<file path="src/rtl/serial_reg_slave.sv">
// serial_reg_slave: framed serial register slave (cmd, addr, wdata / rdata), LSB first.
// Writes target a control-register bank; reads return control registers or sampled status inputs.
`default_nettype none

module serial_reg_slave #(
  parameter int ADDR_WIDTH = 5,
  parameter int DATA_WIDTH = 8,
  parameter int NUM_WR     = 9,
  parameter int NUM_RD     = 8,
  parameter logic [NUM_WR*DATA_WIDTH-1:0] WR_RESET = '0
) (
  input  logic                          clk,
  input  logic                          rst_n,
  input  logic                          strobe,
  input  logic                          din,
  output logic                          dout,
  output logic                          dout_valid,
  output logic                          busy,
  output logic                          done,
  output logic                          addr_err,
  output logic [NUM_WR*DATA_WIDTH-1:0]  wr_regs,
  input  logic [NUM_RD*DATA_WIDTH-1:0]  rd_regs
);

  localparam int CNT_MAX = (ADDR_WIDTH > DATA_WIDTH) ? ADDR_WIDTH : DATA_WIDTH;
  localparam int CNT_W   = $clog2(CNT_MAX + 1);
  localparam logic [ADDR_WIDTH:0] WR_END    = (ADDR_WIDTH+1)'(NUM_WR);
  localparam logic [ADDR_WIDTH:0] RD_END    = (ADDR_WIDTH+1)'(NUM_WR + NUM_RD);
  localparam logic [CNT_W-1:0]    ADDR_LAST = CNT_W'(ADDR_WIDTH - 1);
  localparam logic [CNT_W-1:0]    DATA_LAST = CNT_W'(DATA_WIDTH - 1);
  localparam logic [CNT_W-1:0]    DATA_BITS = CNT_W'(DATA_WIDTH);

  typedef enum logic [2:0] {
    S_IDLE   = 3'd0,
    S_CMD    = 3'd1,
    S_ADDR   = 3'd2,
    S_WDATA  = 3'd3,
    S_COMMIT = 3'd4,
    S_LOAD   = 3'd5,
    S_RDATA  = 3'd6
  } state_t;

  state_t                       state, state_nxt;
  logic                         is_write;
  logic [ADDR_WIDTH-1:0]        addr;
  logic [DATA_WIDTH-1:0]        shreg;
  logic [CNT_W-1:0]             cnt;
  logic                         rd_err;
  logic [NUM_RD*DATA_WIDTH-1:0] rd_bank;
  logic [ADDR_WIDTH:0]          addr_ext;
  logic                         in_wr;
  logic                         in_rd;
  logic [DATA_WIDTH-1:0]        rd_src;

  // Zero-extended so the map bounds compare without truncation.
  assign addr_ext = {1'b0, addr};
  assign in_wr    = (addr_ext < WR_END);
  assign in_rd    = !in_wr && (addr_ext < RD_END);
  assign busy     = (state != S_IDLE);

  always_comb begin
    rd_src = '0;
    for (int i = 0; i < NUM_WR; i++)
      if (addr_ext == (ADDR_WIDTH+1)'(i)) rd_src = wr_regs[i*DATA_WIDTH +: DATA_WIDTH];
    for (int i = 0; i < NUM_RD; i++)
      if (addr_ext == (ADDR_WIDTH+1)'(NUM_WR + i)) rd_src = rd_bank[i*DATA_WIDTH +: DATA_WIDTH];
  end

  always_ff @(posedge clk or negedge rst_n) begin
    if (!rst_n) state <= S_IDLE;
    else        state <= state_nxt;
  end

  always_comb begin
    state_nxt = state;
    unique case (state)
      S_IDLE:   if (strobe) state_nxt = S_CMD;
      S_CMD:    state_nxt = S_ADDR;
      S_ADDR:   if (cnt == ADDR_LAST) state_nxt = is_write ? S_WDATA : S_LOAD;
      S_WDATA:  if (cnt == DATA_LAST) state_nxt = S_COMMIT;
      S_COMMIT: state_nxt = S_IDLE;
      S_LOAD:   state_nxt = S_RDATA;
      S_RDATA:  if (cnt == DATA_BITS) state_nxt = S_IDLE;
      default:  state_nxt = S_IDLE;
    endcase
  end

  always_ff @(posedge clk or negedge rst_n) begin
    if (!rst_n) begin
      wr_regs    <= WR_RESET;
      rd_bank    <= '0;
      is_write   <= 1'b0;
      addr       <= '0;
      shreg      <= '0;
      cnt        <= '0;
      rd_err     <= 1'b0;
      dout       <= 1'b0;
      dout_valid <= 1'b0;
      done       <= 1'b0;
      addr_err   <= 1'b0;
    end else begin
      rd_bank  <= rd_regs;
      done     <= 1'b0;
      addr_err <= 1'b0;
      unique case (state)
        S_IDLE: cnt <= '0;
        S_CMD: begin
          is_write <= din;
          cnt      <= '0;
        end
        S_ADDR: begin
          addr <= {din, addr[ADDR_WIDTH-1:1]};
          cnt  <= (cnt == ADDR_LAST) ? '0 : cnt + 1'b1;
        end
        S_WDATA: begin
          shreg <= {din, shreg[DATA_WIDTH-1:1]};
          cnt   <= cnt + 1'b1;
        end
        S_COMMIT: begin
          for (int i = 0; i < NUM_WR; i++)
            if (addr_ext == (ADDR_WIDTH+1)'(i)) wr_regs[i*DATA_WIDTH +: DATA_WIDTH] <= shreg;
          addr_err <= !in_wr;
          done     <= 1'b1;
          cnt      <= '0;
        end
        S_LOAD: begin
          shreg      <= rd_src >> 1;
          dout       <= rd_src[0];
          dout_valid <= 1'b1;
          rd_err     <= !(in_wr || in_rd);
          cnt        <= 1;
        end
        S_RDATA: begin
          if (cnt == DATA_BITS) begin
            dout       <= 1'b0;
            dout_valid <= 1'b0;
            done       <= 1'b1;
            addr_err   <= rd_err;
            cnt        <= '0;
          end else begin
            dout  <= shreg[0];
            shreg <= shreg >> 1;
            cnt   <= cnt + 1'b1;
          end
        end
        default: cnt <= '0;
      endcase
    end
  end

endmodule

`default_nettype wire

</file>
<file path="config.mk">
export PLATFORM = ihp-sg13g2
export DESIGN_NAME = serial_reg_slave
export DESIGN_NICKNAME = d
export VERILOG_FILES = /design/src/rtl/serial_reg_slave.sv
export SDC_FILE = /design/constraint.sdc
export NUM_CORES = 1
export LEC_CHECK = 0
export ABC_AREA = 1
export BUFFER_PORTS_ARGS = -buffer_cell sg13g2_buf_2
export CAP_MARGIN = 10
export CORE_MARGIN = 22
export CORE_UTILIZATION = 56
export CTS_CLUSTER_SIZE = 8
export DETAILED_ROUTE_END_ITERATION = 12
export PLACE_DENSITY = 0.88
export SKIP_CTS_REPAIR_TIMING = 1
export SYNTH_ARGS = -nofsm -noshare
export SYNTH_HDL_FRONTEND = slang
export SYNTH_SLANG_ARGS = --single-unit
export TNS_END_PERCENT = 5
</file>
<file path="constraint.sdc">
create_clock -name clk -period 3.1 [get_ports clk]
set_clock_uncertainty 0.1 [all_clocks]
set_input_delay 0.31 -clock clk [delete_from_list [all_inputs] [get_ports clk]]
set_output_delay 0.31 -clock clk [all_outputs]
set_load 0.01 [all_outputs]
</file>
<file path="ihp-sg13g2_excerpts/config.mk">
# Some lines of ihp-sg13g2/config.mk
# The design's config.mk overrides what is set with ?=.
export DONT_USE_CELLS += \
sg13g2_lgcp_1 \
sg13g2_sighold \
sg13g2_slgcp_1 \
sg13g2_dfrbp_2
export MIN_ROUTING_LAYER    ?= Metal2
export MAX_ROUTING_LAYER    ?= Metal5
</file>
<file path="ihp-sg13g2_excerpts/tech.lef">
# Some lines of ihp-sg13g2/lef/sg13g2_tech.lef
LAYER Metal2
  TYPE ROUTING ;
  DIRECTION VERTICAL ;
  PITCH 0.48 ;
  WIDTH 0.20 ;
END Metal2
LAYER Metal3
  TYPE ROUTING ;
  DIRECTION HORIZONTAL ;
  PITCH 0.42 ;
  WIDTH 0.20 ;
END Metal3
LAYER Metal4
  TYPE ROUTING ;
  DIRECTION VERTICAL ;
  PITCH 0.48 ;
  WIDTH 0.20 ;
END Metal4
LAYER Metal5
  TYPE ROUTING ;
  DIRECTION HORIZONTAL ;
  PITCH 0.42 ;
  WIDTH 0.20 ;
END Metal5
# Some lines of ihp-sg13g2/lef/sg13g2_stdcell.lef
SITE CoreSite
  CLASS CORE ;
  SIZE 0.48 BY 3.78 ;
END CoreSite
</file>
<file path="ihp-sg13g2_excerpts/setRC.tcl">
# Some lines of ihp-sg13g2/setRC.tcl
# kohm/um and pF/um, for estimates until the routed wires are extracted.
set_layer_rc -layer Metal2 -resistance 2.53519E-03 -capacitance 1.69121E-04
set_layer_rc -layer Metal3 -resistance 1.54329E-03 -capacitance 1.82832E-04
set_layer_rc -layer Metal4 -resistance 6.31424E-04 -capacitance 1.66454E-04
set_layer_rc -layer Metal5 -resistance 6.84051E-04 -capacitance 8.57431E-05
set_wire_rc -signal -resistance 2.07259E-03 -capacitance 1.73072E-04
set_wire_rc -clock -resistance 2.48603E-03 -capacitance 1.44812E-04
</file>
<file path="ihp-sg13g2_excerpts/cells.lib">
/* Excerpt of the cell library that the flow read, with its values unchanged. It holds, for a
   selection of cell families, the type with the most instances after synthesis of the first run.
   Some cells of the worst setup path after synthesis of the first run are included. Delay tables
   are given for some arcs of that path. Everything else is left out. */
/* ihp-sg13g2/lib/sg13g2_stdcell_typ_1p20V_25C.lib */
library (sg13g2_stdcell_typ_1p20V_25C) {
  delay_model : table_lookup;
  capacitive_load_unit (1,pf);
  leakage_power_unit : "1pW";
  time_unit : "1ns";
  voltage_unit : "1V";
  nom_temperature : 25;
  nom_voltage : 1.2;
  operating_conditions (sg13g2_stdcell_typ_1p20V_25C) {
    process : 1;
    temperature : 25;
    voltage : 1.2;
  }
  lu_table_template (TIMING_DELAY_7x7ds1) {
    variable_1 : input_net_transition;
    variable_2 : total_output_net_capacitance;
  }
  cell (sg13g2_a22oi_1) {
    area : 10.8486;
    cell_leakage_power : 138.865;
    pin (Y) {
      direction : "output";
      function : "!((A1*A2)+(B1*B2))";
    }
    pin (A1) {
      direction : "input";
      capacitance : 0.00310361;
    }
    pin (A2) {
      direction : "input";
      capacitance : 0.00309569;
    }
    pin (B1) {
      direction : "input";
      capacitance : 0.00303787;
    }
    pin (B2) {
      direction : "input";
      capacitance : 0.00301539;
    }
  }
  cell (sg13g2_dfrbpq_1) {
    area : 48.9888;
    cell_leakage_power : 510.516;
    pin (Q) {
      direction : "output";
      function : "IQ";
    }
    pin (CLK) {
      direction : "input";
      capacitance : 0.00276968;
    }
    pin (D) {
      direction : "input";
      capacitance : 0.00141962;
    }
    pin (RESET_B) {
      direction : "input";
      capacitance : 0.00508666;
    }
    ff (IQ,IQN) {
      clear : "RESET_B'";
      clocked_on : "CLK";
      next_state : "D";
    }
  }
  cell (sg13g2_inv_1) {
    area : 5.4432;
    pin (Y) {
      direction : "output";
      function : "!(A)";
      timing () {
        related_pin : "A";
        timing_sense : negative_unate;
        timing_type : combinational;
        cell_rise (TIMING_DELAY_7x7ds1) {
          index_1 ("0.0186, 0.0966, 0.174, 0.3294, 0.6408, 1.263, 2.5074");
          index_2 ("0.001, 0.0234, 0.039, 0.0648, 0.108, 0.18, 0.3");
          values ( \
            "0.0205647, 0.0848969, 0.128137, 0.199515, 0.318905, 0.518173, 0.849492", \
            "0.0398334, 0.127379, 0.172342, 0.243951, 0.363448, 0.563548, 0.894211", \
            "0.0494593, 0.16103, 0.211237, 0.285953, 0.405855, 0.604919, 0.93662", \
            "0.06145, 0.213087, 0.276414, 0.363301, 0.491278, 0.693125, 1.02497", \
            "0.0755205, 0.288689, 0.374069, 0.487653, 0.64212, 0.86334, 1.20383", \
            "0.0904964, 0.386189, 0.508826, 0.663145, 0.869187, 1.1435, 1.52963", \
            "0.103076, 0.507299, 0.680755, 0.904929, 1.19043, 1.56201, 2.05537" \
          );
        }
      }
    }
    pin (A) {
      direction : "input";
      capacitance : 0.00286745;
    }
  }
  cell (sg13g2_nand2_1) {
    area : 7.2576;
    cell_leakage_power : 81.2456;
    pin (Y) {
      direction : "output";
      function : "!(A*B)";
    }
    pin (A) {
      direction : "input";
      capacitance : 0.00288593;
    }
    pin (B) {
      direction : "input";
      capacitance : 0.00297812;
    }
  }
  cell (sg13g2_nand3_1) {
    area : 9.072;
    pin (Y) {
      direction : "output";
      function : "!(A*B*C)";
      timing () {
        related_pin : "B";
        timing_sense : negative_unate;
        timing_type : combinational;
        cell_fall (TIMING_DELAY_7x7ds1) {
          index_1 ("0.0186, 0.0966, 0.174, 0.3294, 0.6408, 1.263, 2.5074");
          index_2 ("0.001, 0.0234, 0.039, 0.0648, 0.108, 0.18, 0.3");
          values ( \
            "0.0533148, 0.188643, 0.281644, 0.435409, 0.692412, 1.12095, 1.83511", \
            "0.0793009, 0.223065, 0.316535, 0.470481, 0.727995, 1.15692, 1.87092", \
            "0.0964369, 0.254611, 0.349713, 0.504202, 0.761771, 1.19054, 1.9057", \
            "0.119542, 0.308527, 0.411013, 0.569884, 0.82877, 1.25777, 1.97299", \
            "0.151558, 0.395689, 0.514605, 0.689952, 0.960926, 1.39386, 2.10871", \
            "0.19783, 0.52577, 0.675432, 0.886294, 1.19177, 1.65365, 2.38264", \
            "0.268195, 0.709684, 0.911292, 1.18024, 1.55747, 2.09096, 2.88425" \
          );
        }
      }
    }
    pin (A) {
      direction : "input";
      capacitance : 0.00287977;
    }
    pin (B) {
      direction : "input";
      capacitance : 0.00300949;
    }
    pin (C) {
      direction : "input";
      capacitance : 0.00297917;
    }
  }
  cell (sg13g2_o21ai_1) {
    area : 9.072;
    cell_leakage_power : 126.64;
    pin (Y) {
      direction : "output";
      function : "!((A1+A2)*B1)";
    }
    pin (A1) {
      direction : "input";
      capacitance : 0.00337155;
    }
    pin (A2) {
      direction : "input";
      capacitance : 0.0033406;
    }
    pin (B1) {
      direction : "input";
      capacitance : 0.00320963;
    }
  }
}
</file>
# After elaboration in Yosys (flattened, before gate mapping)
# Index checks and enable logic that the tools add are counted.
totals:
  ff_bits: 162
  in_bits: 68
classes:
  n_addsub: 1
  order_cmp: 2
  n_eq_ne: 30
  muxes: 36
  reduce_logical: 21
op_table:
  columns: ["cell", "n"]
  rows:
  - ["8-bit two-way mux", 18]
  - ["5-bit by 4-bit == test with 1-bit output (second input constant)", 8]
  - ["8-bit case mux with 3 select lines", 1]
  - ["2-bit AND reduction", 11]
  - ["5-bit by 3-bit == test with 1-bit output (second input constant)", 4]
  - ["3-bit case mux with 6 select lines", 1]
  - ["4-bit case mux with 4 select lines", 1]
  - ["3-bit two-way mux", 5]
  - ["5-bit by 2-bit == test with 1-bit output (second input constant)", 2]
  - ["2-bit inequality test (second input constant)", 5]
  - ["3-bit == test (second input constant)", 3]
  - ["4-bit by 3-bit == test with 1-bit output (second input constant)", 2]
  - ["4-bit two-way mux", 2]
  - ["1-bit case mux with 2 select lines", 4]
  - ["3-bit by 2-bit == test with 1-bit output (second input constant)", 2]
  - ["6-bit logical NOT", 1]
  - ["3-bit nonzero test", 2]
  - ["5-bit by 1-bit == test with 1-bit output (second input constant)", 1]
  - ["5-bit == test (second input constant)", 1]
  - ["5-bit by 4-bit less-than comparator with 1-bit output (second input constant)", 1]
  - ["5-bit less-than comparator (second input constant)", 1]
  - ["4-bit by 1-bit adder with 4-bit output (second input constant)", 1]
  - ["4-bit == test (second input constant)", 1]
  - ["1-bit two-way mux", 4]
  - ["7 further kinds", 8]

# Longest topological paths before layout
# Gate-level depths: netlist of the first run.
depth:
  depth_word: 19
  ltp_mapped: 12
  depth_no_buf: 11

# Worst setup path after synthesis of the first run
# Ideal clock, no wire load.
synth_timing:
  kind: "register -> register"
  startpoint: "register addr[1]"
  endpoint: "register shreg[6]"
  arrival_ns: 0.896
  required_time_ns: 2.884
  setup_slack_ns: 1.988
  path_stages_with_launch: 13
  period_less_slack_ns: 1.112
  cell_sequence: "dfrbpq_1 buf_8 inv_1 nand3_1 buf_4 nor2_2 nand2_1 o21ai_1 nor2_1 nor2b_1 nand2_1 nand2_1 nand2_1"
synth_via:
  elab_chain_cells: 19
  elab_cells_between_ends: 35
  cone_classes: "eq/ne: 16; mux: 18; reduce/logical: 1"
synth_lines:
  columns: ["element", "line", "rtl"]
  rows:
  - ["from (decl)", "45", "logic [ADDR_WIDTH-1:0] addr;"]
  - ["from (signal assigned)", "112", "addr <= {din, addr[ADDR_WIDTH-1:1]};"]
  - ["6-bit logical NOT", "64", "if (addr_ext == (ADDR_WIDTH+1)'(i)) rd_src = wr_regs[i*DATA_WIDTH +: DATA_WIDTH];"]
  - ["8-bit two-way mux (9 in a row)", "64", null]
  - ["8-bit two-way mux (7 in a row)", "66", "if (addr_ext == (ADDR_WIDTH+1)'(NUM_WR + i)) rd_src = rd_bank[i*DATA_WIDTH +: DATA_WIDTH];"]
  - ["8-bit two-way mux *", "66", null]
  - ["8-bit case mux with 3 select lines *", "105", "unique case (state)"]
  - ["to (signal assigned)", "116", "shreg <= {din, shreg[DATA_WIDTH-1:1]};"]
  - ["to (signal assigned)", "127", "shreg <= rd_src >> 1;"]
  - ["to (signal assigned)", "142", "shreg <= shreg >> 1;"]
  - ["to (decl)", "46", "logic [DATA_WIDTH-1:0] shreg;"]
# Mark *: on every way between the ends. The rest lies on a longest branch, timed or not.
# A chain may end at the register's enable or synchronous reset.

# Worst setup path in the final report of the first run
layout_timing:
  startpoint: "register state[2]"
  endpoint: "register wr_regs[66]"
layout_via:
  elab_chain_cells: 2
layout_lines:
  columns: ["element", "line", "rtl"]
  rows:
  - ["from (decl)", "43", "state_t state, state_nxt;"]
  - ["from (signal assigned)", "71", "else state <= state_nxt;"]
  - ["3-bit == test", "105", null]
  - ["2-bit AND reduction (no source line)", null, null]
  - ["to (signal, indexed assignment)", "121", "if (addr_ext == (ADDR_WIDTH+1)'(i)) wr_regs[i*DATA_WIDTH +: DATA_WIDTH] <= shreg;"]
  - ["to (decl)", "21", "output logic [NUM_WR*DATA_WIDTH-1:0] wr_regs,"]
# No other way between the ends.

# Use of the excerpt's cells after synthesis of the first run
synth_cell_usage:
  columns: ["lib_cell", "n", "total_area_um2"]
  rows:
  - ["nand2_1", 167, 1212.0]
  - ["dfrbpq_1", 162, 7936.2]
  - ["o21ai_1", 88, 798.3]
  - ["nand3_1", 31, 281.2]
  - ["a22oi_1", 30, 325.5]
  - ["inv_1", 29, 157.9]
  - ["types not in the excerpt (21)", 163, 1680.1]
  - ["all cells", 670, 12391.2]

# Slew, load and delay along the worst setup path after synthesis of the first run
# Ideal clock, no wire load.
synth_launch:
  kind: "register -> register"
  launch_clock_arrival_ns: 0.0000
synth_arcs:
  columns: ["lib_cell", "arc", "edges", "input_transition_ns", "output_load_pF", "arc_delay_ns"]
  rows:
  - ["dfrbpq_1", "CLK->Q", "rise->fall", 0.0000, 0.0084, 0.1635]
  - ["buf_8", "A->X", "fall->fall", 0.0358, 0.0227, 0.0789]
  - ["inv_1", "A->Y", "fall->rise", 0.0247, 0.0096, 0.0473]
  - ["nand3_1", "B->Y", "rise->fall", 0.0474, 0.0036, 0.0786]
  - ["buf_4", "A->X", "fall->fall", 0.0581, 0.0218, 0.0959]
  - ["nor2_2", "B->Y", "fall->rise", 0.0328, 0.0263, 0.1141]
  - ["nand2_1", "A->Y", "rise->fall", 0.1261, 0.0031, 0.0693]
  - ["o21ai_1", "B1->Y", "fall->rise", 0.0498, 0.0030, 0.0433]
  - ["nor2_1", "B->Y", "rise->fall", 0.0744, 0.0022, 0.0410]
  - ["nor2b_1", "B_N->Y", "fall->fall", 0.0258, 0.0028, 0.0664]
  - ["nand2_1", "A->Y", "fall->rise", 0.0235, 0.0029, 0.0297]
  - ["nand2_1", "A->Y", "rise->fall", 0.0264, 0.0028, 0.0403]
  - ["nand2_1", "A->Y", "fall->rise", 0.0328, 0.0014, 0.0278]
synth_capture:
  arrival_ns: 0.8962
  required_time_ns: 2.8838
  setup_slack_ns: 1.9876

==> impl_metrics.yaml, run 1 <==
status:
  run_status: "finished, violations left"
  violations: "fanout limit"
routing:
  initialDrtViolationCount: 508
  wl_metal2_microns: 16500
  viasPerCell: 6.79
  metal4_length_microns: 3250
  routedWlPerCell_microns: 35.4
  routed-wl-metal3_microns: 14300
  routed.top_layer: "Metal5"
  wirelength_microns: 34200
  vias: 6576
  first_pass_iters: 7
  final_antenna_net_count: 0
  drc: 0
die:
  rows: 39
  coreArea_sq_um: 21900
  die_w_microns: 193
  chipHeight_microns: 193
  ios: 145
  tap_cells: 0
  dieArea_sq_um: 37200
  initial_core_util: 0.567
cts:
  root_buffer: "buf_8"
  cts_sinks: 162
  clk_latency_ps: 370
  clk_pin_slew_worst_paths_ps: 30
  cts_buffer_depth: 3
  h-tree-depth: 5
  cts_tree: "done"
  cts_buffers: 49
logic_synthesis:
  syn_avg_cell_area_sq_um: 18.5
  ys_ff_latch: 162
  synthFlopType: "dfrbpq_1"
  syn-num-nets: 738
  synth.largest_area_cell: "dfrbpq_1"
  syn_area_sq_um: 12400
  seq_area_frac_synth: 0.640
  yosys-top-cells-count: "167 x nand2_1, 162 x dfrbpq_1, 88 x o21ai_1, 31 x nand3_1"
  synth_top_area_frac: 0.640
  synth-warning-count: 1
  synth_most_common_cell: "nand2_1"
  synth_cell_types: 27
  ys_top_cells_by_area: "dfrbpq_1 64%, nand2_1 9.8%, o21ai_1 6.4%"
  syn_inst: 670
timing:
  final_max_slew_viol_count: 0
  period_share: 0.605
  drv_fanout: 1
  rsz0062_at_grt: "no"
  post-route-min-period_ps: 1880
  setup_violations: 0
  max-slew-margin-rel: 0.745
  setup_tns_ps: 0
  worst_slew_pin_slew_ps: 639
  setup_slack_ps: 1220
  timing.fmax_ghz: 0.533
  hold_violations: 0
global_route:
  antenna_found_initial: 0
  grt_usage: 0.112
  grt_max_degree: 17
  grt_pass1_vias: 5826
  grt_pass1_wl_microns: 45300
  overflow: 0
placed_design:
  place_ws_ps: 1350
  dpl.hpwl_microns: 22800
  place_congestion: 0.566
  numPortBuffers: 144
layout:
  final_nets: 1036
  synthToLayoutAreaGrowth_pct: 32.0
  fillers: 792
  layout-drive-gt1-share: 0.247
  multi_input_area_sq_um: 3870
  final-seq-area_sq_um: 7940
  n_antenna_cell: 0
setup_path:
  required_ps: 3220
  crit_path_max_fanout: 8
  critPathLaunchType: "flop"
  path_class: "flop to flop"
  worstPathArrival_ps: 2000
  critPathCaptureType: "flop"
power:
  power_density_nw_per_um2: 428
  power_uw: 7010
  leakage_uw: 0.504
  ir_worst_vdd_mv: 8.21
min_path:
  hp-class: "input port to flop"
run:
  cap_viol_max_count: 0
[layer usage]
metal   vias up  GRT usage
Metal1     2973          -
Metal4       13    0.00757
Metal2     3105      0.280
Metal3      485      0.170
Metal5        -    0.00343
[power by group]
group / switching (uW) / internal (uW) / total (uW)
Sequential: 223 / 3320 / 3540
Clock: 716 / 1530 / 2250
Combinational: 786 / 431 / 1220
Total: 1720 / 5280 / 7010
[per-stage QoR]
step	instances	instance area (sq um)	util	hold slack (ps)
global route	968	16400	0.748	42.1
floorplan	670	12400	-	170
CTS	904	15300	0.700	-90.7
detailed placement	853	13800	0.631	186
finish	968	16400	0.748	53.8
global placement	853	13800	0.631	182
[flip-flops by register name, summed over array words and instances, names as in the netlist]
register / flops
wr_regs: 72
rd_bank: 64
shreg: 8
addr: 5
cnt: 4
state: 3
addr_err: 1
done: 1
dout: 1
dout_valid: 1
is_write: 1
rd_err: 1
[worst max-delay path, stage by stage (launching register included)]
cell and delay (ps):
dfrbpq_1 210, inv_1 80, nor3_1 500, buf_2 280
nand2_2 100, buf_1 140, buf_1 180, o21ai_1 140
[final timing paths]
path,startpoint,end,slack (ps),depth (start not counted)
min reg2reg,shreg[3]$_DFFE_PN0P_,shreg[3]$_DFFE_PN0P_,200,2
max,state[2]$_DFFE_PN0P_,wr_regs[66]$_DFFE_PN0P_,1220,7
max in group asynchronous,rst_n,addr[2]$_DFFE_PN0P_,1840,5
max reg2reg,state[2]$_DFFE_PN0P_,wr_regs[66]$_DFFE_PN0P_,1220,7
min,din,addr[4]$_DFFE_PN0P_,50,3
min in group asynchronous,rst_n,rd_bank[41]$_DFF_PN0_,80,1
[cells by family (layout without fill, tap and decap cells)]
kind of cell / count (synthesis) / in the layout / synth area share
DFF: 162 / 162 / 0.640
and+or+nand+nor: 300 / 300 / 0.197
muxes: 1 / 1 / 0.00146
xor gates and xnor gates: 1 / 1 / 0.00117
buffers and inverters: 60 / 358 / 0.0473
AOI/OAI and AO/OA: 146 / 146 / 0.112
[cells in the final DEF, fill, tap and decap left out, types with 3 or more instances in the layout]
cell | Yosys | final
a22oi_1 | 30 | 30
o21ai_1 | 88 | 88
inv_2 | 7 | 7
dlygate4sd3_1 | 0 | 64
a21oi_1 | 24 | 24
a21o_1 | 4 | 4
buf_8 | 6 | 33
buf_1 | 2 | 60
buf_16 | 0 | 16
dfrbpq_1 | 162 | 162
nor2_2 | 21 | 21
nor2_1 | 30 | 30
buf_2 | 2 | 145
nand3_1 | 31 | 31
nor3_1 | 11 | 11
nand2b_1 | 3 | 3
and2_1 | 6 | 6
nor2b_1 | 12 | 12
nand4_1 | 3 | 3
nand2_2 | 14 | 14
nand2_1 | 167 | 167
inv_1 | 29 | 31
[final cells by class]
| class | count | share of cell area |
|---|---|---|
| clock buffers | 49 | 0.0920 |
| clock inverters | 2 | 0.000666 |
| inverters | 38 | 0.0145 |
| multi-input cells | 448 | 0.237 |
| flip-flops and latches | 162 | 0.485 |
| repair buffers | 269 | 0.171 |
(Power assumes the default switching activity.)
==> run 2: changes to the inputs <==
Settings changed: CORE_UTILIZATION 56 to 55, PLACE_DENSITY 0.88 to 0.87.
Clock period 3.1 ns to 1.77 ns, I/O delays scaled along.
==> run 2 against run 1 <==
The flow still finishes with violations (fanout limit). Worst setup slack worse by 1100 ps. Utilization shrank 0.054 points. Routed wire length is 0.97% higher. Via count is 0.20% higher. Power is 75% higher. Global-route usage about the same. Worst hold slack better by 110 ps.
==> impl_metrics.yaml, run 2 (synthesized netlist as in run 1, its figures left out) <==
die:
  rows: 39
  coreArea_sq_um: 22100
  ios: 145
  chipHeight_microns: 194
  initial_core_util: 0.561
  die_w_microns: 194
  tap_cells: 0
  dieArea_sq_um: 37700
layout:
  fillers: 806
  n_antenna_cell: 0
  layout_commonest_cell: "nand2_1"
  regMostFlops: "wr_regs"
  synthToLayoutAreaGrowth_pct: 33.2
  layout-drive-gt1-share: 0.245
  layout_common_cells: "167 x nand2_1, 162 x dfrbpq_1, 147 x buf_2"
  final_nets: 1052
  fin_cells: 984
  largest_reg_flops: 72
  largestRegisters: "wr_regs: 72 flops, rd_bank: 64 flops, shreg: 8 flops"
timing:
  setup_violations: 0
  holdWs_ps: 166
  final_max_slew_viol_count: 0
  setup_tns_ps: 0
  period_share: 0.931
  rsz0062_at_grt: "no"
  worst_slew_pin_slew_ps: 325
  setup_slack_ps: 122
  hold_violations: 0
  max-slew-margin-rel: 0.871
  post-route-min-period_ps: 1650
  timing.fmax_ghz: 0.607
  drv_fanout: 1
cts:
  cts_buffers: 49
  h-tree-depth: 5
  root_buffer: "buf_8"
  clk_latency_ps: 370
  cts_buffer_depth: 3
  cts_tree: "done"
  cts_sinks: 162
  clk_pin_slew_worst_paths_ps: 30
run:
  cap_viol_max_count: 0
routing:
  metal4_length_microns: 3050
  routed.top_layer: "Metal5"
  routed-wl-metal3_microns: 14700
  initialDrtViolationCount: 566
  first_pass_iters: 5
  routedWlPerCell_microns: 35.1
  wl_metal2_microns: 16700
  wirelength_microns: 34600
  viasPerCell: 6.70
  final_antenna_net_count: 0
  vias: 6589
  drc: 0
setup_path:
  critPathCaptureType: "flop"
  crit_path_max_fanout: 7
  path_class: "flop to flop"
  required_ps: 1920
  critPathLaunchType: "flop"
  worstPathArrival_ps: 1800
placed_design:
  numPortBuffers: 144
  place_congestion: 0.569
  dpl.hpwl_microns: 23600
  dpl.cell_count: 866
  place_ws_ps: 209
global_route:
  overflow: 0
  antenna_found_initial: 0
  grt_pass1_wl_microns: 45600
  grt_usage: 0.112
  grt_pass1_vias: 5868
  grt_max_degree: 17
power:
  ir_worst_vdd_mv: 7.49
  leakage_uw: 0.512
  power_density_nw_per_um2: 745
  power_uw: 12300
status:
  violations: "fanout limit"
  run_status: "finished, violations left"
min_path:
  hp-class: "input port to flop"
==> run 2: changes by cell type in the layout (fill, tap and decap cells not counted), sizes merged <==
| cell | change |
|---|---|
| buf | +13 |
| dlygate4sd3 | +3 |
==> run 2: per-layer routing <==
metal / GRT usage / up-vias
Metal2: 0.276 / 3162
Metal5: 0.000946 / -
Metal4: 0.00954 / 19
Metal1: - / 3003
Metal3: 0.174 / 405
==> run 2: final cells by class <==
cell class	count	area [sq um]	share of cell area
clock buffers	49	1500	0.0911
clock inverters	2	10.9	0.000660
inverters	38	238	0.0144
multi-input cells	448	3870	0.235
flip-flops and latches	162	7940	0.481
repair buffers	285	2940	0.178
==> run 2: final timing paths <==
path | start | end | slack (ps) | cells after the start
setup / recovery | addr[4]$_DFFE_PN0P_ | shreg[1]$_DFFE_PN0P_ | 120 | 11
hold / removal | rd_regs[54] | rd_bank[54]$_DFF_PN0_ | 170 | 2
setup reg to reg | addr[4]$_DFFE_PN0P_ | shreg[1]$_DFFE_PN0P_ | 120 | 11
hold reg to reg | shreg[4]$_DFFE_PN0P_ | shreg[4]$_DFFE_PN0P_ | 200 | 2
max in group asynchronous | rst_n | addr[2]$_DFFE_PN0P_ | 610 | 4
min in group asynchronous | rst_n | wr_regs[58]$_DFFE_PN0P_ | 350 | 2
==> run 2: report_power, final <==
part / switching [uW] / total [uW] / internal (uW)
logic: 1380 / 2140 / 767
registers: 396 / 6210 / 5810
clock network: 1250 / 3930 / 2680
==> run 2: worst max-delay path, stage by stage (launching register included) <==
cell and delay (ps):
dfrbpq_1 260, inv_8 60, nand3_1 200, buf_1 140
nor2_2 90, buf_1 210, a22oi_1 140, nand2_1 100
nor2_1 50, nand3_1 50, nand2_1 70, nand2_1 50
==> run 2: metrics by stage <==
step,util,instance area (sq um)
final,0.747,16500
after detailed placement,0.629,13900
after CTS,0.698,15400
after global routing,0.747,16500
after global placement,0.629,13900
after floorplan,-,12400
==> run 3: changes to the inputs <==
Settings changed: ABC_AREA 1 to unset, CTS_CLUSTER_DIAMETER set to 100.
==> run 3 against run 2 <==
Fmax down 7.6%. Critical path depth down 5. Area after synthesis up 3.8%. Cell count down 9.8%. Combinational power up 34%. The run ends with fanout limit, setup timing unresolved. Flip-flop and latch count unchanged. Die area up 2.9%. Largest power group unchanged. Clock-buffer cell count unchanged. Sequential power up 2%. Critical endpoint is now wr_regs[45]$_DFFE_PN0P_. Utilization down 1.1 points. Worst hold slack worse by 100 ps.
==> impl_metrics.yaml, run 3 <==
logic_synthesis:
  syn_avg_cell_area_sq_um: 22.1
  synth_most_common_cell: "dfrbpq_1"
  seq_area_frac_synth: 0.617
  ys_top_cells_by_area: "dfrbpq_1 62%, mux2_1 11%, a22oi_1 5.0%"
  synthFlopType: "dfrbpq_1"
  synth_cell_types: 33
  yosys-top-cells-count: "162 x dfrbpq_1, 78 x mux2_1, 59 x a22oi_1, 36 x nand2_1, 25 x o21ai_1"
  syn-num-nets: 651
  ys_ff_latch: 162
  syn_inst: 583
  synth-warning-count: 1
  synth.largest_area_cell: "dfrbpq_1"
  synth_top_area_frac: 0.617
  syn_area_sq_um: 12900
routing:
  drc: 0
  final_antenna_net_count: 0
  vias: 6638
  initialDrtViolationCount: 865
  viasPerCell: 7.48
  first_pass_iters: 5
  routedWlPerCell_microns: 42.1
  wirelength_microns: 37400
placed_design:
  place_congestion: 0.564
  place_ws_ps: 165
  dpl.cell_count: 771
  numPortBuffers: 144
  dpl.hpwl_microns: 24300
layout:
  layout_common_cells: "162 x dfrbpq_1, 153 x buf_2, 82 x buf_1"
  largestRegisters: "wr_regs: 72 flops, rd_bank: 64 flops, shreg: 8 flops"
  final_nets: 956
  n_antenna_cell: 0
  synthToLayoutAreaGrowth_pct: 32.2
  final-seq-area_sq_um: 7940
  layout-drive-gt1-share: 0.242
  fin_cells: 888
  fillers: 832
  largest_reg_flops: 72
  regMostFlops: "wr_regs"
  layout_commonest_cell: "dfrbpq_1"
  fin_util: 0.736
  multi_input_area_sq_um: 4350
setup_path:
  timing.critical_path.from: "addr[4]$_DFFE_PN0P_"
  required_ps: 1920
  r2r_slack_ps: -10
  crit_path_max_fanout: 8
  slowest_delay_ps: 290
  critPathLaunchType: "flop"
  path_class: "flop to flop"
  critPathCaptureType: "flop"
  rr_worst_depth: 6
  crit_end: "wr_regs[45]$_DFFE_PN0P_"
  r2r-start: "addr[4]$_DFFE_PN0P_"
  worstPathArrival_ps: 1930
  crit_slowest_cell: "dfrbpq_1"
  reg2reg_to: "wr_regs[45]$_DFFE_PN0P_"
  path_cells: "buf_2 > nand3b_1 > nor2_1 > nor2b_1 > buf_1 > mux2_1"
die:
  chipHeight_microns: 197
  dieArea_sq_um: 38800
  rows: 40
  tap_cells: 0
  die_w_microns: 197
  ios: 145
  coreArea_sq_um: 23100
  initial_core_util: 0.557
cts:
  clk_pin_slew_worst_paths_ps: 30
  cts_tree: "done"
  clk_latency_ps: 380
  cts_buffer_depth: 3
  cts_buffers: 49
  root_buffer: "buf_8"
  h-tree-depth: 5
  cts_sinks: 162
timing:
  post-route-min-period_ps: 1780
  hold_violations: 0
  worst_slew_pin_slew_ps: 454
  final_max_slew_viol_count: 0
  setup_violations: 2
  setup_slack_ps: -14.1
  timing.fmax_ghz: 0.561
  drv_fanout: 1
  period_share: 1.01
  max-slew-margin-rel: 0.819
  rsz0062_at_grt: "yes"
power:
  p_clk_frac: 0.300
  intPower_uw: 9720
  ir_worst_vdd_mv: 85.3
  p_seq_frac: 0.483
  power_density_nw_per_um2: 775
  p_switching_uw: 3450
  p_comb_frac: 0.217
  leakage_uw: 0.551
  switching_share: 0.262
global_route:
  grt_pass1_vias: 6023
  overflow: 0
  antenna_found_initial: 0
  grt_pass1_wl_microns: 48500
  grt_max_degree: 17
  grt_usage: 0.113
status:
  violations: "fanout limit, setup timing"
  run_status: "finished, violations left"
run:
  cap_viol_max_count: 0
min_path:
  hp-class: "input port to flop"
[run 3: worst min-delay path by stage]
stage	from	end	slack, ps	depth (start not counted)
2_1_floorplan	rd_regs[0]	rd_bank[0]$_DFF_PN0_	110	0
5_1_grt	strobe	state[0]$_DFFE_PN0P_	60	4
4_1_cts	rd_regs[22]	rd_bank[22]$_DFF_PN0_	-230	1
3_5_place_dp	rd_regs[36]	rd_bank[36]$_DFF_PN0_	170	1
6_report	strobe	state[0]$_DFFE_PN0P_	60	4
3_3_place_gp	rd_regs[22]	rd_bank[22]$_DFF_PN0_	170	1
[run 3: cell families (layout without fill, tap and decap cells)]
kind of cell | after synthesis | in the layout | synth area share
DFF | 162 | 162 | 0.617
xor gates and xnor gates | 1 | 1 | 0.00113
buffers and inverters | 64 | 369 | 0.0447
AOI/OAI and AO/OA | 135 | 135 | 0.115
muxes | 79 | 79 | 0.113
and+or+nand+nor | 142 | 142 | 0.109
[run 3: through the flow]
stage	setup TNS [ps]	power, uW	hold WS, ps	cell area [sq um]
6_report	-20.6	13200	63.5	17000
5_1_grt	-280	13500	61.6	17000
4_1_cts	0	12800	-235	15900
3_5_place_dp	0	8890	168	14400
3_3_place_gp	0	8760	168	14400
2_1_floorplan	0	7820	109	12900
[run 3: layout make-up]
cell class                 count  share of cell area
inverter                      16             0.00512
clock inverter                 2            0.000640
clock buffer                  49              0.0885
timing repair buffer         302               0.183
sequential                   162               0.467
multi-input combinational    357               0.256
[run 3: worst max-delay path, delay by kind of cell (launching register included)]
kind,cells,cell delay (ps)
muxes,1,210
DFF,1,290
buffers and inverters,2,340
and+or+nand+nor,3,720
[run 3: layer usage]
metal | GRT usage | routed length (microns)
Metal2 | 0.289 | 17700
Metal3 | 0.163 | 14400
Metal4 | 0.0159 | 5080
Metal5 | 0 | 236
[run 3: power groups by stage]
stage | combinational, uW | sequential (uW) | clock (uW)
after global routing | 3030 | 6410 | 4080
after detailed placement | 2550 | 6340 | 0
after global placement | 2450 | 6310 | 0
after CTS | 2620 | 6320 | 3880
after floorplan | 1640 | 6180 | 0
final | 2860 | 6360 | 3950
